===== config.mk =====
export PLATFORM = ihp-sg13g2
export DESIGN_NAME = pipe_adder_flat
export DESIGN_NICKNAME = d
export VERILOG_FILES = /design/src/rtl/pipe_adder_pkg.sv /design/src/rtl/pipe_adder_if.sv /design/src/rtl/pipe_adder_add_core.sv /design/src/rtl/pipe_adder.sv /design/src/flat_wrapper.sv
export SDC_FILE = /design/constraint.sdc
export NUM_CORES = 1
export LEC_CHECK = 0
export BUFFER_PORTS_ARGS = -buffer_cell sg13g2_buf_1
export CAP_MARGIN = 10
export CORE_MARGIN = 35
export CORE_UTILIZATION = 45
export DETAILED_ROUTE_END_ITERATION = 8
export PLACE_DENSITY = 0.76
export SLEW_MARGIN = 5
export SYNTH_ARGS = -nofsm -noshare
export SYNTH_HDL_FRONTEND = slang
export SYNTH_SLANG_ARGS = --single-unit

===== constraint.sdc =====
create_clock -name Clk -period 5.3 [get_ports Clk]
set_input_delay 0.265 -clock Clk [delete_from_list [all_inputs] [get_ports Clk]]
set_output_delay 0.265 -clock Clk [all_outputs]
set_load 0.005 [all_outputs]

===== src/rtl/pipe_adder_pkg.sv =====
// Shared definitions for the pipe_adder datapath: op-codes and the
// signed saturation limits used when PIPE_ADDER_SATURATE_EN is defined.
package pipe_adder_pkg;

  typedef enum logic [1:0] {
    OP_ADD = 2'b00,
    OP_SUB = 2'b01,
    OP_ACC = 2'b10,
    OP_CLR = 2'b11
  } op_e;

  // Widest operand the saturation helper can describe.
  localparam int unsigned SAT_MAX_W = 64;

  // Signed two's-complement limit for a given width: min (1000..0) when
  // negative is set, max (0111..1) otherwise. Callers slice the low bits.
  function automatic logic [SAT_MAX_W-1:0] signed_limit(input int unsigned width,
                                                        input logic        negative);
    logic [SAT_MAX_W-1:0] msb_v;
    msb_v = 64'(1) << (width - 32'd1);
    if (negative) begin
      return msb_v;
    end else begin
      return msb_v - 64'd1;
    end
  endfunction

endpackage


===== src/rtl/pipe_adder_if.sv =====
// Operand/result handshake bundle for pipe_adder. The master drives operands
// and consumer readiness; the slave (the adder) returns the result and flags.
interface pipe_adder_if #(
  parameter int WIDTH = 8
);
  import pipe_adder_pkg::*;

  logic             In_Valid;
  logic             In_Ready;
  logic [1:0]       Op;
  logic [WIDTH-1:0] A;
  logic [WIDTH-1:0] B;
  logic             Out_Valid;
  logic             Out_Ready;
  logic [WIDTH-1:0] Sum;
  logic             Carry;
  logic             Overflow;
  logic             Zero;

  modport master (
    output In_Valid, Op, A, B, Out_Ready,
    input  In_Ready, Out_Valid, Sum, Carry, Overflow, Zero
  );

  modport slave (
    input  In_Valid, Op, A, B, Out_Ready,
    output In_Ready, Out_Valid, Sum, Carry, Overflow, Zero
  );

endinterface


===== src/rtl/pipe_adder_add_core.sv =====
// add_core: purely combinational WIDTH-bit adder/subtractor. Subtraction is
// done as a + ~b + 1, so cout is the raw carry-out (inverse of borrow).
module add_core #(
  parameter int WIDTH = 8
) (
  input  logic [WIDTH-1:0] a,
  input  logic [WIDTH-1:0] b,
  input  logic             sub,
  output logic [WIDTH-1:0] sum,
  output logic             cout,
  output logic             ovf
);

  logic [WIDTH-1:0] b_eff_s;
  logic [WIDTH:0]   total_s;

  // Add a to b (or its complement plus one) and derive the signed overflow.
  always_comb begin
    b_eff_s = sub ? ~b : b;
    total_s = {1'b0, a} + {1'b0, b_eff_s} + {{WIDTH{1'b0}}, sub};
    sum     = total_s[WIDTH-1:0];
    cout    = total_s[WIDTH];
    // Overflow when both effective operands share a sign the result lacks.
    ovf     = (a[WIDTH-1] == b_eff_s[WIDTH-1]) && (total_s[WIDTH-1] != a[WIDTH-1]);
  end

endmodule


===== src/rtl/pipe_adder.sv =====
// pipe_adder: registered add/subtract/accumulate unit with valid/ready on
// both sides and a one-entry output register (full throughput).
// Optional feature macro: PIPE_ADDER_SATURATE_EN clamps signed overflow to
// the signed max/min; left undefined, arithmetic wraps modulo 2^WIDTH.
module pipe_adder
  import pipe_adder_pkg::*;
#(
  parameter int WIDTH = 8
) (
  input  logic         Clk,
  input  logic         Reset,
  pipe_adder_if.slave  bus
);

`ifdef PIPE_ADDER_SATURATE_EN
  localparam logic [SAT_MAX_W-1:0] SAT_MAX_FULL = signed_limit(WIDTH, 1'b0);
  localparam logic [SAT_MAX_W-1:0] SAT_MIN_FULL = signed_limit(WIDTH, 1'b1);
  localparam logic [WIDTH-1:0]     SAT_MAX      = SAT_MAX_FULL[WIDTH-1:0];
  localparam logic [WIDTH-1:0]     SAT_MIN      = SAT_MIN_FULL[WIDTH-1:0];
`endif

  op_e              op_s;
  logic             in_ready_s;
  logic             accept_s;
  logic             drain_s;

  logic [WIDTH-1:0] core_a_s;
  logic [WIDTH-1:0] core_b_s;
  logic             core_sub_s;
  logic [WIDTH-1:0] core_sum_s;
  logic             core_cout_s;
  logic             core_ovf_s;

  logic [WIDTH-1:0] result_sum_s;
  logic             result_carry_s;
  logic             result_ovf_s;
  logic             result_zero_s;

  logic             out_valid_r;
  logic [WIDTH-1:0] sum_r;
  logic             carry_r;
  logic             ovf_r;
  logic             zero_r;
  logic [WIDTH-1:0] acc_r;

  assign op_s       = op_e'(bus.Op);
  assign in_ready_s = !out_valid_r || bus.Out_Ready;
  assign accept_s   = bus.In_Valid && in_ready_s;
  assign drain_s    = out_valid_r && bus.Out_Ready;

  // Steer operands: ACC adds A to the accumulator, SUB asks for a - b.
  always_comb begin
    core_a_s   = bus.A;
    core_b_s   = bus.B;
    core_sub_s = 1'b0;
    case (op_s)
      OP_SUB: begin
        core_sub_s = 1'b1;
      end
      OP_ACC: begin
        core_a_s = acc_r;
        core_b_s = bus.A;
      end
      default: begin
        core_sub_s = 1'b0;
      end
    endcase
  end

  add_core #(
    .WIDTH (WIDTH)
  ) u_add_core (
    .a    (core_a_s),
    .b    (core_b_s),
    .sub  (core_sub_s),
    .sum  (core_sum_s),
    .cout (core_cout_s),
    .ovf  (core_ovf_s)
  );

  // Form the result beat: carry/borrow per op, CLR forces a zero result,
  // optional clamping on signed overflow.
  always_comb begin
    result_sum_s   = core_sum_s;
    result_carry_s = core_cout_s;
    result_ovf_s   = core_ovf_s;
    case (op_s)
      OP_SUB: begin
        result_carry_s = !core_cout_s;
      end
      OP_CLR: begin
        result_sum_s   = {WIDTH{1'b0}};
        result_carry_s = 1'b0;
        result_ovf_s   = 1'b0;
      end
      default: begin
        result_carry_s = core_cout_s;
      end
    endcase
`ifdef PIPE_ADDER_SATURATE_EN
    // A non-negative first operand can only overflow upward, and vice versa.
    if ((op_s != OP_CLR) && core_ovf_s) begin
      result_sum_s = core_a_s[WIDTH-1] ? SAT_MIN : SAT_MAX;
    end else begin
      result_sum_s = result_sum_s;
    end
`endif
    result_zero_s = (result_sum_s == {WIDTH{1'b0}});
  end

  // Output register and accumulator: load on accept, release on drain.
  always_ff @(posedge Clk or posedge Reset) begin
    if (Reset) begin
      out_valid_r <= 1'b0;
      sum_r       <= {WIDTH{1'b0}};
      carry_r     <= 1'b0;
      ovf_r       <= 1'b0;
      zero_r      <= 1'b1;
      acc_r       <= {WIDTH{1'b0}};
    end else if (accept_s) begin
      out_valid_r <= 1'b1;
      sum_r       <= result_sum_s;
      carry_r     <= result_carry_s;
      ovf_r       <= result_ovf_s;
      zero_r      <= result_zero_s;
      case (op_s)
        OP_ACC:  acc_r <= result_sum_s;
        OP_CLR:  acc_r <= {WIDTH{1'b0}};
        default: acc_r <= acc_r;
      endcase
    end else if (drain_s) begin
      out_valid_r <= 1'b0;
    end else begin
      out_valid_r <= out_valid_r;
    end
  end

  assign bus.In_Ready  = in_ready_s;
  assign bus.Out_Valid = out_valid_r;
  assign bus.Sum       = sum_r;
  assign bus.Carry     = carry_r;
  assign bus.Overflow  = ovf_r;
  assign bus.Zero      = zero_r;

endmodule

===== src/flat_wrapper.sv =====
// flat-port wrapper written by rule: the top's interface ports become plain ports
module pipe_adder_flat import pipe_adder_pkg::*;
#(
  parameter int WIDTH = 8
)
  (Clk, Reset, bus_In_Valid, bus_Op, bus_A, bus_B, bus_Out_Ready, bus_In_Ready, bus_Out_Valid, bus_Sum, bus_Carry, bus_Overflow, bus_Zero);
  pipe_adder_if #(.WIDTH(WIDTH)) bus_i ();
  input  logic Clk;
  input  logic Reset;
  input wire logic [$bits(bus_i.In_Valid)-1:0] bus_In_Valid;
  input wire logic [$bits(bus_i.Op)-1:0] bus_Op;
  input wire logic [$bits(bus_i.A)-1:0] bus_A;
  input wire logic [$bits(bus_i.B)-1:0] bus_B;
  input wire logic [$bits(bus_i.Out_Ready)-1:0] bus_Out_Ready;
  output wire logic [$bits(bus_i.In_Ready)-1:0] bus_In_Ready;
  output wire logic [$bits(bus_i.Out_Valid)-1:0] bus_Out_Valid;
  output wire logic [$bits(bus_i.Sum)-1:0] bus_Sum;
  output wire logic [$bits(bus_i.Carry)-1:0] bus_Carry;
  output wire logic [$bits(bus_i.Overflow)-1:0] bus_Overflow;
  output wire logic [$bits(bus_i.Zero)-1:0] bus_Zero;
  assign bus_i.In_Valid = bus_In_Valid;
  assign bus_i.Op = bus_Op;
  assign bus_i.A = bus_A;
  assign bus_i.B = bus_B;
  assign bus_i.Out_Ready = bus_Out_Ready;
  assign bus_In_Ready = bus_i.In_Ready;
  assign bus_Out_Valid = bus_i.Out_Valid;
  assign bus_Sum = bus_i.Sum;
  assign bus_Carry = bus_i.Carry;
  assign bus_Overflow = bus_i.Overflow;
  assign bus_Zero = bus_i.Zero;
  pipe_adder #(.WIDTH(WIDTH)) u_core (.Clk(Clk), .Reset(Reset), .bus(bus_i));
endmodule

## After elaboration in Yosys (flattened, before gate mapping)

Cells that the tools add are included.

| word-level totals | value |
|---|---|
| bits in registers | 20 |
| input bits | 22 |
| output and inout port bits | 13 |

| cells by class | value |
|---|---|
| add/sub/neg operators | 2 |
| equality and inequality tests | 5 |
| multiplexer cells | 10 |
| bitwise logic cells | 1 |
| reduce and logical (&&, ||, !) cells | 10 |

Operator list:

| operator | number |
|---|---|
| $mux 8 | 4 |
| $pmux 8 s2 | 1 |
| $add 8x8->9 | 1 |
| $add 9x1->9 | 1 |
| $logic_not 8->1 | 1 |
| $not 8->8 | 1 |
| $eq 2x2->1 const B | 2 |
| $mux 1 | 4 |
| $reduce_bool 2->1 | 2 |
| $logic_and 1x1->1 | 3 |
| $eq 2x1->1 const B | 1 |
| $logic_not 1->1 | 2 |
| $pmux 1 s2 | 1 |
| $reduce_and 2->1 | 1 |
| $eq 1x1->1 | 1 |
| $logic_or 1x1->1 | 1 |
| $ne 1x1->1 | 1 |

## Longest topological paths before layout

Gate-level depths: netlist (run 1).

| depth | value |
|---|---|
| depth after elaboration | 9 |
| depth in mapped cells | 13 |
| mapped depth without buffers | 10 |

## Cells and area by module

From an unflattened synthesis (run 1), not the netlist that was laid out.

| unflattened totals | value |
|---|---|
| cells, all modules | 205 |
| area total of the unflattened synthesis | 3193.2 um^2 |

By module, submodules not included:

| module | times used | cells each | area an instance (um^2) |
|---|---|---|---|
| pipe_adder | 1 | 99 | 2013.9 |
| add_core | 1 | 106 | 1179.2 |

## Worst setup path after synthesis (run 1)

Ideal clock, no wire load.

| path | value |
|---|---|
| path type | input to register |
| start | input port bus_Op[1] |
| end | register u_core.sum_r[7], in the netlist u_core.bus.Sum[7] |
| setup time | 0.129 ns |
| data arrival time | 1.826 ns |
| required time | 5.171 ns |
| setup slack | 3.345 ns |
| stages on the path | 12 |
| path buffers | 2 |
| path through | buf_16 nor2b_1 a221oi_1 a22oi_1 or3_1 a21o_1 a221oi_1 buf_4 xnor2_1 xnor2_1 a22oi_1 o21ai_1 |

| between the ends | value |
|---|---|
| cells in the longest elaborated chain, start to end | 7 |

RTL lines:

| item | RTL line | RTL |
|---|---|---|
| start, declared | flat_wrapper.sv:11 | `input wire logic [$bits(bus_i.Op)-1:0] bus_Op;` |
| $eq 2x2->1 | pipe_adder.sv:56 | `case (op_s)` |
| $mux 8 | pipe_adder.sv:56 |  |
| $not 8->8 | pipe_adder_add_core.sv:19 | `b_eff_s = sub ? ~b : b;` |
| $mux 8 | pipe_adder_add_core.sv:19 |  |
| $add 8x8->9 | pipe_adder_add_core.sv:20 | `total_s = {1'b0, a} + {1'b0, b_eff_s} + {{WIDTH{1'b0}}, sub};` |
| $add 9x1->9 | pipe_adder_add_core.sv:20 |  |
| $mux 8 (*) | pipe_adder.sv:87 | `case (op_s)` |
| end signal, assigned | pipe_adder.sv:115 | `sum_r <= {WIDTH{1'b0}};` |
| end signal, assigned | pipe_adder.sv:122 | `sum_r <= result_sum_s;` |
| end, declared | pipe_adder.sv:40 | `logic [WIDTH-1:0] sum_r;` |

Mark *: on every way between the ends. The rest lies on a longest branch, timed or not.
A chain may end at the register's enable or synchronous reset.

## Worst setup path after layout (run 1)

| path | value |
|---|---|
| start | input port bus_Op[0] |
| end | register u_core.zero_r, in the netlist u_core.bus.Zero |

| between the ends | value |
|---|---|
| cells in the longest elaborated chain, start to end | 8 |

RTL lines:

| item | RTL line | RTL |
|---|---|---|
| $eq 2x2->1 | pipe_adder.sv:56 |  |
| $mux 8 | pipe_adder.sv:56 |  |
| $not 8->8 | pipe_adder_add_core.sv:19 |  |
| $mux 8 | pipe_adder_add_core.sv:19 |  |
| $add 8x8->9 | pipe_adder_add_core.sv:20 |  |
| $add 9x1->9 | pipe_adder_add_core.sv:20 |  |
| $mux 8 (*) | pipe_adder.sv:87 |  |
| $logic_not 8->1 (*) | pipe_adder.sv:108 | `result_zero_s = (result_sum_s == {WIDTH{1'b0}});` |
| end signal, assigned | pipe_adder.sv:125 | `zero_r <= result_zero_s;` |
| end, declared | pipe_adder.sv:43 | `logic zero_r;` |

Marks and branches as above.

==> flow_metrics.env, run 1 <==
export IMPL_path_common_cell="buf_1"
export IMPL_viasPerCell=6.12
export IMPL_finalClockSkew_ns=0.00446
export IMPL_holdBufCountCts=0
export IMPL_status="complete, no violations"
export IMPL_worstSkewPairLatency_ns=0.18
export IMPL_final_cells=270
export IMPL_grt_use_total_pct=3.62
export IMPL_hold_ws_ns=0.275
export IMPL_hp_start="bus_In_Valid"
export IMPL_placed_area_sq_um=3340
export IMPL_worstReg2RegEnd="u_core.bus.Zero"
export IMPL_yosysSeqAreaShare_pct=31.5
export IMPL_startpoint_type="input pin"
export IMPL_drt_iter0_drc=89
export IMPL_wl_metal3_microns=2790
export IMPL_relSlewSlack_pct=87.3
export IMPL_peakVddDrop_mv=0.916
export IMPL_finalSetupTns_ns=0
export IMPL_routedWlPerCell_microns=23.7
export IMPL_cts_buffers=5
export IMPL_use_metal3_pct=5.67
export IMPL_n_tap_cell=0
export IMPL_cts_root_buf="buf_4"
export IMPL_dpl_hpwl_microns=5480
export IMPL_fmax_ghz=0.417
export IMPL_dpl_cell_count=265
export IMPL_first_global_vias=1633
export IMPL_die_y_microns=153
export IMPL_post_cts_setup_buffers=0
export IMPL_antenna_cells=0
export IMPL_antenna_left=0
export IMPL_ys_flop_type="dfrbpq_1"
export IMPL_avgSynthCellArea_sq_um=13.7
export IMPL_yosys_register_bits=20
export IMPL_period_share_pct=45.3
export IMPL_hold_end="u_core.bus.Out_Valid"
export IMPL_grtUsagemetal2_pct=9.18
export IMPL_dr_pass1_iters=4
export IMPL_drt_metal2_wl_microns=3590
export IMPL_grt_pass1_wl_microns=10200
export IMPL_crit_path_end_kind="register"
export IMPL_synth_nets=249
export IMPL_metal4_usage_pct=0
export IMPL_tightest_slew_ns=0.319
export IMPL_grt_ovfl_total=0
export IMPL_drv_slew=0
export IMPL_cp_slowest_stage_delay_ns=0.24
export IMPL_min_period_ns=2.40
export IMPL_rows=21
export IMPL_totalWireLength_microns=6410
export IMPL_rsz0062_at_grt="no"
export IMPL_crit_required_ns=5.35
export IMPL_synth_area_leaders="dfrbpq_1 31%, o21ai_1 8.5%, nand2_1 7.2%"
export IMPL_crit_chain="buf_1, buf_1, buf_1, buf_1, mux2_1, mux2_1, nor3_1, a21o_1, a221oi_1, a221oi_1, xnor2_1, xnor2_1, a22oi_1, a22oi_1"
export IMPL_grt_busiest_layer="Metal2"
export IMPL_syn_to_final_growth_pct=9.67
export IMPL_crit_fanout=8
export IMPL_drc=0
export IMPL_antenna_found_initial=0
export IMPL_crit_family="buffers and inverters"
export IMPL_clkSinkCount=20
export IMPL_cts_buffer_depth=2
export IMPL_htreeDepth=2
export IMPL_yosysWarnings=1
export IMPL_die_w_microns=153
export IMPL_core_sq_um=6590
export IMPL_drv_fanout=0
export IMPL_reg2regPathDepth=10
export IMPL_wl_metal4_microns=30
export IMPL_routed_via_count=1653
export IMPL_hold_depth=2
export IMPL_min_path_type="input pin to register"
export IMPL_synth_top_area_share_pct=31.5
export IMPL_rrSetupSlack_ns=3.25
export IMPL_crit_buf_inv=4
export IMPL_nets=294
export IMPL_max_cap_viol_count=0
export IMPL_reg2reg_from="u_core.acc_r[0]"
export IMPL_syn_area_sq_um=3110
export IMPL_syn_inst=227
export IMPL_io_pins=35
export IMPL_crit_arrival_ns=2.45
export IMPL_final_util_pct=51.8
export IMPL_dieArea_sq_um=23500
export IMPL_ys_types=31
export IMPL_synth_largest_area_cell="dfrbpq_1"
export IMPL_grt_max_degree=9
export IMPL_cts_resized=0
export IMPL_start_util_pct=47.2
export IMPL_hold_violations=0
export IMPL_critical_path_class="input pin to register"
export IMPL_finalSetupViolations=0
export IMPL_leakage_nw=211
export IMPL_io_buffers=34
export IMPL_drive_above_1_share_pct=2.59
export IMPL_cts_tree="built"
export IMPL_clkTransAtPathRegs_ns=0.04
export IMPL_place_congestion=0.501
export IMPL_critPathSlowestCell="xnor2_1"
export IMPL_final_area_sq_um=3410
export IMPL_powerDensity_nw_per_um2=139
==> cell usage in the layout (no fill, tap or decap), drive strengths merged <==
| cell type | n |
|---|---|
| nand2 | 31 |
| nor2b | 3 |
| or4 | 1 |
| and3 | 3 |
| nand3b | 3 |
| nor2 | 13 |
| nor4 | 2 |
| or2 | 1 |
| nand2b | 7 |
| dfrbpq | 20 |
| buf | 53 |
| inv | 13 |
| and2 | 6 |
| and4 | 1 |
| a21o | 2 |
| o21ai | 29 |
| a221oi | 6 |
| a21oi | 9 |
| nand4 | 2 |
| xnor2 | 13 |
| or3 | 2 |
| nor3 | 6 |
| nand3 | 9 |
| a22oi | 12 |
| xor2 | 11 |
| mux2 | 12 |
==> Yosys cell counts, types with 2 or more instances <==
cell type,count
a21o_1,2
a21oi_1,9
a221oi_1,6
a22oi_1,12
and2_1,6
and3_1,3
buf_1,7
dfrbpq_1,20
inv_1,12
mux2_1,12
nand2_1,31
nand2b_1,7
nand3_1,9
nand3b_1,3
nand4_1,2
nor2_1,12
nor2b_1,3
nor3_1,6
nor4_1,2
o21ai_1,29
or3_1,2
xnor2_1,13
xor2_1,11
==> how the worst max path moves through the flow <==
stage                   start                 to  cells after the start
detailed placement  bus_Op[0]    u_core.bus.Zero                     14
global route        bus_Op[0]  u_core.bus.Sum[7]                     14
CTS                 bus_Op[0]    u_core.bus.Zero                     14
floorplan           bus_Op[1]  u_core.bus.Sum[7]                     12
finish              bus_Op[0]    u_core.bus.Zero                     14
global placement    bus_Op[0]  u_core.bus.Sum[7]                     14
==> where the power goes <==
part           internal, mW  switching, mW
sequential            0.249         0.0142
clock                0.0346         0.0310
combinational        0.0642         0.0819
==> through the flow <==
| step | setup WS (ns) | power [mW] |
|---|---|---|
| finish | 2.90 | 0.475 |
| global route | 2.69 | 0.502 |
| CTS | 2.89 | 0.479 |
| detailed placement | 2.72 | 0.413 |
| global placement | 2.78 | 0.410 |
| floorplan | 3.35 | 0.370 |
==> final cells by class <==
type / count / area, sq um
fill: 397 / 3180
multi-input combinational: 184 / 1940
sequential: 20 / 980
timing repair buffer: 48 / 348
clock buffer: 5 / 72.6
inverter: 13 / 72.6
==> state kept, by name (all words and copies together) (netlist names) <==
register / count
u_core.bus.Zero: 1
u_core.acc_r: 8
u_core.bus.Carry: 1
u_core.bus.Overflow: 1
u_core.bus.Out_Valid: 1
u_core.bus.Sum: 8
==> logic make-up (layout without fill, tap and decap cells) <==
group	Yosys count	count (layout)	synth area share, %
and+or+nand+nor	90	90	25.3
AOI/OAI and AO/OA	58	58	18.9
xor gates and xnor gates	24	24	11.2
buffers and inverters	23	66	6.18
DFF	20	20	31.5
muxes	12	12	6.99
==> per-layer routing <==
layer,up-vias,share of wire [%]
Metal2,743,56
Metal5,-,0
Metal1,898,-
Metal3,12,44
Metal4,0,0.47
No activity file was read; power rests on OpenSTA's default activity.
==> run 2: changes to the inputs <==
Clock period 5.3 ns to 2.3 ns, I/O delays scaled along.
==> run 2 against run 1 <==
Combinational power grew 130%. Sequential cell count is the same. Count of clock-buffer cells in the layout is the same. Worst setup slack lost 2.7 ns. First-iteration DRC count grew 19%. Die area is the same. Core utilization grew 0.17 points.
==> flow_metrics.env, run 2 (synthesis results as in run 1) <==
export IMPL_crit_buf_inv=0
export IMPL_status="complete, no violations"
export IMPL_place_congestion=0.494
export IMPL_antenna_cells=0
export IMPL_period_share_pct=91.5
export IMPL_startpoint_type="register"
export IMPL_rows=21
export IMPL_crit_path_end_kind="register"
export IMPL_cp_slowest_stage_delay_ns=0.29
export IMPL_crit_chain="and2_1, a221oi_1, a22oi_1, or3_1, a21o_1, a221oi_1, xnor2_1, xnor2_1, a22oi_1, o21ai_1"
export IMPL_min_path_type="input pin to register"
export IMPL_viasPerCell=6.16
export IMPL_crit_arrival_ns=2.16
export IMPL_antenna_found_initial=0
export IMPL_rsz0062_at_grt="no"
export IMPL_relSlewSlack_pct=86.6
export IMPL_cts_buffer_depth=2
export IMPL_final_util_pct=52.0
export IMPL_powerDensity_nw_per_um2=322
export IMPL_drv_fanout=0
export IMPL_dpl_hpwl_microns=5490
export IMPL_cts_buffers=5
export IMPL_syn_to_final_growth_pct=10.0
export IMPL_fmax_ghz=0.475
export IMPL_drive_above_1_share_pct=3.32
export IMPL_reg2reg_from="u_core.acc_r[0]"
export IMPL_n_tap_cell=0
export IMPL_hp_start="bus_In_Valid"
export IMPL_finalSetupViolations=0
export IMPL_first_global_vias=1629
export IMPL_crit_required_ns=2.36
export IMPL_grt_ovfl_total=0
export IMPL_worstSkewPairLatency_ns=0.19
export IMPL_crit_family="compound AO/OA/AOI/OAI gates"
export IMPL_drt_iter0_drc=106
export IMPL_min_period_ns=2.10
export IMPL_cts_root_buf="buf_4"
export IMPL_start_util_pct=47.2
export IMPL_routed_via_count=1669
export IMPL_leakage_nw=209
export IMPL_grt_use_total_pct=3.71
export IMPL_critical_path_class="register to register"
export IMPL_hold_violations=0
export IMPL_cts_tree="built"
export IMPL_finalClockSkew_ns=0.00400
export IMPL_finalSetupTns_ns=0
export IMPL_crit_start="u_core.acc_r[0]"
export IMPL_tightest_slew_ns=0.335
export IMPL_clkSinkCount=20
export IMPL_nets=295
export IMPL_peakVddDrop_mv=2.59
export IMPL_io_buffers=34
export IMPL_grt_max_degree=9
export IMPL_routedWlPerCell_microns=24.5
export IMPL_totalWireLength_microns=6650
export IMPL_crit_fanout=5
export IMPL_htreeDepth=2
export IMPL_die_w_microns=153
export IMPL_die_y_microns=153
export IMPL_critPathSlowestCell="a221oi_1"
export IMPL_multi_input_area_sq_um=1940
export IMPL_max_cap_viol_count=0
export IMPL_core_sq_um=6590
export IMPL_layout_common_cells="47 x buf_1, 31 x nand2_1, 29 x o21ai_1"
export IMPL_drc=0
export IMPL_clkTransAtPathRegs_ns=0.04
export IMPL_ff_latch_area_sq_um=980
export IMPL_antenna_left=0
export IMPL_post_cts_setup_buffers=0
export IMPL_final_common_cell="buf_1"
export IMPL_dieArea_sq_um=23500
export IMPL_grt_pass1_wl_microns=10300
export IMPL_dr_pass1_iters=4
export IMPL_drv_slew=0
export IMPL_holdBufCountCts=0
export IMPL_cts_resized=0
export IMPL_fill_cells=409
export IMPL_io_pins=35
## run 2: changes by cell type in the layout (fill, tap and decap cells not counted)
cell | before | now
buf_1 | 48 | 47
buf_2 | 0 | 2
## run 2: cell type report
type / instances / area share, %
multi-input cells: 184 / 56.7
clock buffers: 5 / 2.12
flip-flops and latches: 20 / 28.6
inverters: 13 / 2.12
repair buffers: 49 / 10.5
## run 2: where the power goes
| part | total, mW | internal [mW] | switching, mW |
|---|---|---|---|
| clock network | 0.156 | 0.0799 | 0.0759 |
| logic | 0.340 | 0.149 | 0.191 |
| registers | 0.608 | 0.574 | 0.0337 |
## run 2: metal layers
metal   up-vias  track usage [%]  routed length [microns]
Metal5        -                0                        0
Metal4        0                0                      128
Metal3       34             5.48                     2730
Metal2      739             9.80                     3790
Metal1      896                -                        -
## run 2: final timing paths
path	endpoint	slack [ns]	cells past startpoint
setup / recovery	u_core.bus.Sum[7]	0.20	10
hold / removal	u_core.bus.Out_Valid	0.12	2
setup reg to reg	u_core.bus.Sum[7]	0.20	10
hold reg to reg	u_core.bus.Sum[1]	0.28	2
max in group asynchronous	u_core.bus.Sum[1]	1.77	3
min in group asynchronous	u_core.bus.Overflow	0.23	2
## run 2: stage by stage
stage / instances / hold slack [ns] / total power [mW] / cell area, sq um / worst slack [ns]
CTS: 271 / 0.120 / 1.11 / 3430 / 0.196
global route: 271 / 0.122 / 1.16 / 3430 / 0.0133
detailed placement: 266 / 0.278 / 0.954 / 3350 / 0.128
global placement: 266 / 0.270 / 0.946 / 3350 / 0.244
floorplan: 227 / 0.212 / 0.854 / 3110 / 0.467
finish: 271 / 0.121 / 1.10 / 3430 / 0.195
## run 2: worst reg2reg max path, stage by stage (launching register included)
cell and delay [ns]:
dfrbpq_1 0.21, and2_1 0.09, a221oi_1 0.29, a22oi_1 0.20
or3_1 0.22, a21o_1 0.14, a221oi_1 0.20, xnor2_1 0.25
xnor2_1 0.14, a22oi_1 0.11, o21ai_1 0.10
==> run 3: changes to the inputs <==
Settings changed: CORE_UTILIZATION 45 to 57, CTS_BUF_LIST set to sg13g2_buf_16, PLACE_DENSITY 0.76 to 0.91.
==> run 3 against run 2 <==
Register-to-register slack improved by 0.08 ns. Die area fell by 12%. Combinational power rose by 2%. Critical path type unchanged. Worst setup slack improved by 0.077 ns. Cell area rose by 4.7%. Clock power rose to 2.7 times the previous value. First-iteration DRC count rose by 15%. Count of clock-buffer cells in the layout did not move. Core utilization rose by 20 points.
==> flow_metrics.env, run 3 (synthesis results as in run 1) <==
export IMPL_dr_pass1_iters=5
export IMPL_grt_ovfl_total=0
export IMPL_fmax_ghz=0.493
export IMPL_core_sq_um=5000
export IMPL_routedWlPerCell_microns=25.0
export IMPL_startpoint_type="register"
export IMPL_crit_required_ns=2.31
export IMPL_dpl_cell_count=265
export IMPL_clkSinkCount=20
export IMPL_power_total_mw=1.38
export IMPL_nets=296
export IMPL_n_tap_cell=0
export IMPL_routed_via_count=1691
export IMPL_powerDensity_nw_per_um2=385
export IMPL_rsz0062_at_grt="no"
export IMPL_antenna_cells=0
export IMPL_cts_buffer_depth=2
export IMPL_final_util_pct=71.8
export IMPL_die_y_microns=144
export IMPL_final_common_cell="buf_1"
export IMPL_finalSetupViolations=0
export IMPL_cts_tree="built"
export IMPL_finalSetupTns_ns=0
export IMPL_max_cap_viol_count=0
export IMPL_die_w_microns=144
export IMPL_io_pins=35
export IMPL_ff_latch_area_sq_um=980
export IMPL_viasPerCell=6.22
export IMPL_dieArea_sq_um=20700
export IMPL_grt_pass1_wl_microns=10700
export IMPL_drv_fanout=0
export IMPL_finalClockSkew_ns=0.00179
export IMPL_cts_buffers=5
export IMPL_totalWireLength_microns=6810
export IMPL_place_congestion=0.518
export IMPL_first_global_vias=1647
export IMPL_worstSkewPairLatency_ns=0.13
export IMPL_hold_ws_ns=0.174
export IMPL_antenna_left=0
export IMPL_clkTransAtPathRegs_ns=0.02
export IMPL_post_place_ws_ns=0.140
export IMPL_peakVddDrop_mv=5.64
export IMPL_status="complete, no violations"
export IMPL_grt_max_degree=9
export IMPL_final_area_sq_um=3590
export IMPL_relSlewSlack_pct=87.0
export IMPL_multi_input_area_sq_um=1940
export IMPL_period_share_pct=88.2
export IMPL_drc=0
export IMPL_placed_area_sq_um=3340
export IMPL_leakage_nw=109
export IMPL_drv_slew=0
export IMPL_syn_to_final_growth_pct=15.2
export IMPL_antenna_found_initial=0
export IMPL_fin_ws_ns=0.272
export IMPL_crit_fanout=8
export IMPL_hold_violations=0
export IMPL_grt_use_total_pct=4.51
export IMPL_cts_root_buf="buf_16"
export IMPL_layout_common_cells="49 x buf_1, 31 x nand2_1, 29 x o21ai_1"
export IMPL_min_period_ns=2.03
export IMPL_final_cells=272
export IMPL_fill_cells=251
export IMPL_io_buffers=34
export IMPL_drt_iter0_drc=122
export IMPL_drive_above_1_share_pct=2.94
export IMPL_crit_path_end_kind="register"
export IMPL_rows=18
export IMPL_start_util_pct=62.3
export IMPL_min_path_type="input pin to register"
export IMPL_tightest_slew_ns=0.327
export IMPL_critical_path_class="register to register"
export IMPL_dpl_hpwl_microns=5510
export IMPL_htreeDepth=2
export IMPL_crit_arrival_ns=2.04
run 3: where the power goes:
group	switching, mW	internal [mW]
logic	0.196	0.152
registers	0.0339	0.577
clock network	0.105	0.316
total	0.336	1.04
run 3: worst max-delay path, cell delays in order, from the launching register on:
cell and delay (ns):
dfrbpq_1 0.21, and2_1 0.10, a221oi_1 0.29, a22oi_1 0.18, or3_1 0.21, a21o_1 0.14
a221oi_1 0.19, buf_1 0.20, nor2b_1 0.14, o21ai_1 0.07, a22oi_1 0.11, o21ai_1 0.07
run 3: final timing paths:
kind | from | end | slack (ns) | cells after the start
max | u_core.acc_r[0] | u_core.bus.Carry | 0.27 | 11
min | bus_In_Valid | u_core.bus.Out_Valid | 0.17 | 2
max reg2reg | u_core.acc_r[0] | u_core.bus.Carry | 0.27 | 11
min reg2reg | u_core.bus.Sum[3] | u_core.bus.Sum[3] | 0.28 | 2
max in group asynchronous | Reset | u_core.acc_r[2] | 1.48 | 4
min in group asynchronous | Reset | u_core.bus.Overflow | 0.35 | 2
run 3: what timing repair did:
item / 4_1_cts / 5_1_grt
resized for setup: 0 / 0
hold endpoints to repair: 0 / 0
setup buffers: 0 / 2
hold buffers: 0 / 0
endpoints found under the setup margin: 0 / 1
run 3: per-layer routing:
| layer | vias up | track usage [%] | part of all wire [%] | wire length (microns) |
|---|---|---|---|---|
| Metal4 | 0 | 0 | 4.2 | 283 |
| Metal2 | 743 | 12.0 | 56 | 3840 |
| Metal1 | 901 | - | - | - |
| Metal3 | 47 | 6.64 | 39 | 2680 |
| Metal5 | - | 0 | 0 | 0 |
run 3: cell type report:
cell class                 instances  area share [%]
timing repair buffer              50            10.2
multi-input combinational        184            54.1
inverter                          13            2.02
sequential                        20            27.3
clock buffer                       5            6.33
